File: src/rtl/runway_scheduler.sv
// runway_scheduler: single-runway arbiter. Landing and takeoff requests wait in
// two small FIFOs. One aircraft at a time holds the runway for a fixed number of
// cycles. Takeoffs are held back while the weather unit flags a hazard, and a
// waiting takeoff is forced through after MAX_CONSEC back-to-back landings.
module runway_scheduler #(
    parameter int DEPTH          = 4,
    parameter int LAND_CYCLES    = 6,
    parameter int TAKEOFF_CYCLES = 4,
    parameter int MAX_CONSEC     = 3
) (
    input  logic                   CLK,
    input  logic                   RST,
    input  logic                   land_req,
    input  logic [3:0]             land_id,
    input  logic                   takeoff_req,
    input  logic [3:0]             takeoff_id,
    input  logic                   severe_weather,
    input  logic                   emergency_landing_alert,
    output logic                   land_grant,
    output logic                   takeoff_grant,
    output logic [3:0]             grant_id,
    output logic                   runway_busy,
    output logic [$clog2(DEPTH):0] land_count,
    output logic [$clog2(DEPTH):0] takeoff_count,
    output logic [1:0]             reject,
    output logic [1:0]             sched_state
);
    localparam int AW   = $clog2(DEPTH);
    localparam int CW   = AW + 1;
    localparam int TMAX = (LAND_CYCLES > TAKEOFF_CYCLES) ? LAND_CYCLES : TAKEOFF_CYCLES;
    // Timer only ever holds occupancy-1.
    localparam int TW   = (TMAX > 1) ? $clog2(TMAX) : 1;
    localparam int KW   = $clog2(MAX_CONSEC + 1);

    typedef enum logic [1:0] {
        S_IDLE = 2'b00,
        S_LAND = 2'b01,
        S_TKOF = 2'b10
    } state_t;

    // Queue storage
    logic [3:0]    land_mem_q [DEPTH];
    logic [3:0]    tk_mem_q   [DEPTH];
    logic [AW-1:0] land_wp_q, land_rp_q, tk_wp_q, tk_rp_q;
    logic [CW-1:0] land_cnt_q, land_cnt_d, tk_cnt_q, tk_cnt_d;

    // Scheduler state
    state_t        state_q, state_d;
    logic [TW-1:0] timer_q, timer_d;
    logic [KW-1:0] consec_q, consec_d;

    // Registered outputs
    logic          land_grant_q, land_grant_d;
    logic          tk_grant_q, tk_grant_d;
    logic [3:0]    grant_id_q, grant_id_d;
    logic          busy_q, busy_d;
    logic [1:0]    reject_q, reject_d;

    logic land_full, tk_full, land_push, tk_push;
    logic land_ne, tk_ne, tk_block;
    logic grant_land, grant_tk;

    // Fullness is judged on the pre-edge count, so a same-edge pop never
    // rescues a request aimed at a full queue.
    assign land_full = (land_cnt_q == CW'(DEPTH));
    assign tk_full   = (tk_cnt_q == CW'(DEPTH));
    assign land_push = land_req & ~land_full;
    assign tk_push   = takeoff_req & ~tk_full;
    assign land_ne   = (land_cnt_q != '0);
    assign tk_ne     = (tk_cnt_q != '0);
    assign tk_block  = severe_weather | emergency_landing_alert;

    assign land_cnt_d = land_cnt_q + CW'(land_push) - CW'(grant_land);
    assign tk_cnt_d   = tk_cnt_q + CW'(tk_push) - CW'(grant_tk);

    // FIFO storage and pointers; pointers wrap naturally since DEPTH is 2^AW.
    always_ff @(posedge CLK or posedge RST) begin
        if (RST) begin
            for (int i = 0; i < DEPTH; i++) begin
                land_mem_q[i] <= '0;
                tk_mem_q[i]   <= '0;
            end
            land_wp_q  <= '0;
            land_rp_q  <= '0;
            tk_wp_q    <= '0;
            tk_rp_q    <= '0;
            land_cnt_q <= '0;
            tk_cnt_q   <= '0;
        end else begin
            if (land_push) begin
                land_mem_q[land_wp_q] <= land_id;
                land_wp_q             <= land_wp_q + AW'(1);
            end
            if (tk_push) begin
                tk_mem_q[tk_wp_q] <= takeoff_id;
                tk_wp_q           <= tk_wp_q + AW'(1);
            end
            if (grant_land) land_rp_q <= land_rp_q + AW'(1);
            if (grant_tk)   tk_rp_q   <= tk_rp_q + AW'(1);
            land_cnt_q <= land_cnt_d;
            tk_cnt_q   <= tk_cnt_d;
        end
    end

    // State register: FSM state, occupancy timer, landing streak, output regs
    always_ff @(posedge CLK or posedge RST) begin
        if (RST) begin
            state_q      <= S_IDLE;
            timer_q      <= '0;
            consec_q     <= '0;
            land_grant_q <= 1'b0;
            tk_grant_q   <= 1'b0;
            grant_id_q   <= '0;
            busy_q       <= 1'b0;
            reject_q     <= '0;
        end else begin
            state_q      <= state_d;
            timer_q      <= timer_d;
            consec_q     <= consec_d;
            land_grant_q <= land_grant_d;
            tk_grant_q   <= tk_grant_d;
            grant_id_q   <= grant_id_d;
            busy_q       <= busy_d;
            reject_q     <= reject_d;
        end
    end

    // Next state: grant decision when idle, otherwise count down the occupancy
    always_comb begin
        grant_land = 1'b0;
        grant_tk   = 1'b0;
        state_d    = state_q;
        timer_d    = timer_q;
        consec_d   = consec_q;
        case (state_q)
            S_IDLE: begin
                if (tk_ne && !tk_block && (consec_q == KW'(MAX_CONSEC))) grant_tk = 1'b1;
                else if (land_ne)                                         grant_land = 1'b1;
                else if (tk_ne && !tk_block)                              grant_tk = 1'b1;
                if (grant_land) begin
                    state_d = S_LAND;
                    timer_d = TW'(LAND_CYCLES - 1);
                end else if (grant_tk) begin
                    state_d = S_TKOF;
                    timer_d = TW'(TAKEOFF_CYCLES - 1);
                end
            end
            S_LAND, S_TKOF: begin
                if (timer_q == '0) state_d = S_IDLE;
                else               timer_d = timer_q - TW'(1);
            end
            default: state_d = S_IDLE;
        endcase
        // Streak only counts landings that made a takeoff wait.
        if (grant_tk || !tk_ne)                               consec_d = '0;
        else if (grant_land && consec_q != KW'(MAX_CONSEC))  consec_d = consec_q + KW'(1);
    end

    // Outputs: values the output registers take at this edge
    always_comb begin
        land_grant_d = grant_land;
        tk_grant_d   = grant_tk;
        grant_id_d   = '0;
        if (grant_land)    grant_id_d = land_mem_q[land_rp_q];
        else if (grant_tk) grant_id_d = tk_mem_q[tk_rp_q];
        busy_d   = (state_d != S_IDLE);
        reject_d = {takeoff_req & tk_full, land_req & land_full};
    end

    assign land_grant    = land_grant_q;
    assign takeoff_grant = tk_grant_q;
    assign grant_id      = grant_id_q;
    assign runway_busy   = busy_q;
    assign land_count    = land_cnt_q;
    assign takeoff_count = tk_cnt_q;
    assign reject        = reject_q;
    assign sched_state   = state_q;

endmodule

File: config.mk
export PLATFORM = ihp-sg13g2
export DESIGN_NAME = runway_scheduler
export DESIGN_NICKNAME = d
export VERILOG_FILES = /design/src/rtl/runway_scheduler.sv
export SDC_FILE = /design/constraint.sdc
export NUM_CORES = 1
export LEC_CHECK = 0
export BUFFER_PORTS_ARGS = -buffer_cell sg13g2_buf_1
export CORE_UTILIZATION = 45
export CTS_BUF_LIST = sg13g2_buf_16
export CTS_CLUSTER_SIZE = 5
export DETAILED_ROUTE_END_ITERATION = 10
export PLACE_DENSITY = 0.66
export SYNTH_ARGS = -nofsm -noshare
export SYNTH_HDL_FRONTEND = slang
export SYNTH_SLANG_ARGS = --single-unit
File: constraint.sdc
create_clock -name CLK -period 1.5 [get_ports CLK]
set_input_delay 0 -clock CLK [delete_from_list [all_inputs] [get_ports CLK]]
set_output_delay 0 -clock CLK [all_outputs]
set_load 0.005 [all_outputs]
==> results.md <==
* Clk buf depth at 2
* Die Span X at 142 um
* Post-CTS Resized at 0
* Via density at about 6.3
* Largest cells by area after synthesis: dfrbpq_1 (59%), mux2_1 (12%), mux4_1 (5.9%)
* I/O Buffers at 30
* Metal4 WL post-DR at 35 um
* Tcrit/Tclk final at 83.9%
* Worst skew pair latency at between 200 and 250 ps
* Pin count of the biggest net entering global routing at 17
* Most frequent cells after synthesis: dfrbpq_1 (62), mux2_1 (33), nor2_1 (13), xnor2_1 (11), inv_1 (10)
* Post-synthesis net count at around 240
* Syn-to-layout area delta at 20.7%
* Fin Setup TNS at 0 ps
* Core box area at 10,800 um^2
* Slew HR at ~87%
* Worst Path Arrival at about 1400 ps
* Placer Congestion at 0.460
* HPWL Detailed at between 5000 and 6000 um
* Tmin final at approximately 1300 ps
* Synth cell types at 33
* Pleak at around 340 nW
* Status: finished, violations left
* Initial antenna violation count at 0
* CP top delay family: buffers and inverters
* Design area at 6190 um^2
* Avg Inst Size Synth at roughly 23 um^2
* Final setup viols at 0
* Initial DRC count at 90
* Startpoint class of the critical path: flip-flop
* R2R setup slack at approximately 240 ps
* Crit path cell chain: buf_1 -> nor2_1 -> a21oi_2 -> inv_1 -> nor3_1 -> buf_1 -> mux2_1
* Worst R2R End: tk_mem_q[15]
* Mapped Area at approximately 5100 um^2
* Setup Skew at between 7 and 8 ps
* Max incr delay on CP at around 230 ps
* Crit end category: flip-flop
* Synth Register Bits at 62
* Vias at 1,773
* CTS tree: done
* Htree depth at 4
* First-pass GRT wire length at around 12,000 um
* Routed Metal2 length at slightly above 4000 um
* Clock Pin Slew Worst Setup and Hold Paths at 20 ps
* Critical path peak fanout at 8
* RSZ-0062 raised after global routing: false
* Peak VDD IR at between 7 and 8 mV
* Vias in the first global route at 1,909
* Root Driver: buf_16
* Site row count at 27
* Die Height at 142 um
* Initial Util at about 47%
* Dpl cell area at 5400 um^2
* Critical Setup Path Class: reg -> reg
* Register area share after synthesis at between 50% and 60%
* Top cell by count, worst path: buf_1
* Total of max-cap violations at 0
* Gr ovfl total at 0
* Slew Viols, Final at 0
* Hold Vio Cnt, Final at 0
* CP Depth at 7
* Slowest CP cell: dfrbpq_1
* Count leader, synth: dfrbpq_1
* WL Metal3 at 3500 um
* Fmax at 794 MHz
* TritonCTS Sinks at 62
* Final worst slack at around 240 ps
* Crit path to: tk_mem_q[15]
* Ratio of cells with drive above 1 in the final layout at 9.22%
* Wirelength per Cell at around 27 um
* Max-fanout violation count at 1
* Final ANT Viol Nets at 0
* Mapped Cells at about 220
* N_taps at 0
* Power density over the cells at ~1200 nW/um^2
* Place WS at about 250 ps
* CP startpoint: takeoff_count[0]
* RR Startpoint: takeoff_count[0]
* Routed wire length at roughly 7600 um
* Critical path required time at between 1500 and 2000 ps
* Nets at about 300
* Hold Path Class: in -> reg
* Drt first pass iters at 4
* Inserted Clock Buffers at 17
* # IOs at 31
* Synth top area share at 59.2%
* GRT Overall Usage at between 5 and 6%
* Yosys warns at 1
* Post-route DRC violation count at 0
* Failing checks: fanout limit
* Path depth of the worst reg2reg path at 7
* Top sig layer: Metal4
* Pin slew with the least headroom to its limit at between 300 and 400 ps
* Main synth FF type: dfrbpq_1
* # diodes at 0
* Die area at approximately 20,000 um^2
* Worst path bufs/invs at 3
* Yosys top cell by area: dfrbpq_1
-- worst min-delay path by stage --
stage	cells after the start	end	start	slack, ps
CTS	2	tk_mem_q[13]	takeoff_id[1]	9
floorplan	2	reject[0]	land_req	110
global placement	3	reject[1]	takeoff_req	210
global route	2	tk_mem_q[12]	takeoff_id[0]	9
detailed placement	3	reject[1]	takeoff_req	210
finish	2	tk_mem_q[12]	takeoff_id[0]	20
-- timing repair --
item / 4_1_cts / 5_1_grt
hold buffers: 1 / 0
hold endpoints to repair: 1 / 0
setup buffers: 0 / 0
-- power by group --
part	switching, mW	internal, mW
registers	0.412	3.33
clock network	0.568	1.63
logic	0.559	0.891
total	1.54	5.85
-- cell type report --
class                   instances  area, um^2
clock buffers                  17         771
clock inverters                 2        10.9
fillers                       545        4630
inverters                      12        72.6
multi-input cells             140        1940
flip-flops and latches         62        3040
repair buffers                 49         365
-- registers in the layout, summed over array words and instances (netlist names) --
| signal | flops |
|---|---|
| land_rp_q | 2 |
| takeoff_count | 3 |
| reject | 2 |
| consec_q | 2 |
| runway_busy | 1 |
| takeoff_grant | 1 |
| grant_id | 4 |
| land_grant | 1 |
| land_count | 3 |
| tk_rp_q | 2 |
| tk_mem_q | 16 |
| tk_wp_q | 2 |
| sched_state | 2 |
| land_mem_q | 16 |
| timer_q | 3 |
| land_wp_q | 2 |
-- cells by family after synthesis --
group                     Yosys count  synth area share, %
buffers and inverters              19                 3.04
DFF                                62                 59.2
muxes                              41                 17.6
AOI/OAI and AO/OA                  29                 5.97
and+or+nand+nor                    56                 10.2
xor gates and xnor gates           14                 3.96
-- routing by layer --
metal,vias to the layer above,global-route usage (%)
Metal3,17,9.30
Metal1,965,-
Metal2,791,13.1
Metal5,-,0
Metal4,0,0
-- through the flow --
stage                     instances  utilization, %  power, mW  hold WS [ps]
after floorplan                 221               -       4.83           108
after global placement          262            49.8       5.19           210
after detailed placement        262            49.8       5.21           214
after CTS                       282            57.2       7.46          9.43
after global routing            282            57.2       7.73          8.55
final                           282            57.2       7.39          21.2
-- layout by cell type (no fill, tap or decap), types with 2 or more instances in the layout --
cell type   n
or3_1       2
and2_1      7
nand2b_1    3
a22oi_1     2
or2_1       3
nand3_1     3
a221oi_1    2
buf_16     17
nor4_1      2
o21ai_1     9
xnor2_1    11
buf_1      48
xor2_1      3
nand2_1     6
inv_1      12
nand3b_1    3
dfrbpq_1   62
nor3_1      6
mux4_1      8
a21oi_1     9
nand2_2     2
a21o_1      5
nor2_1     13
a21oi_2     2
mux2_1     33
Power figures use the tool's default switching activity.
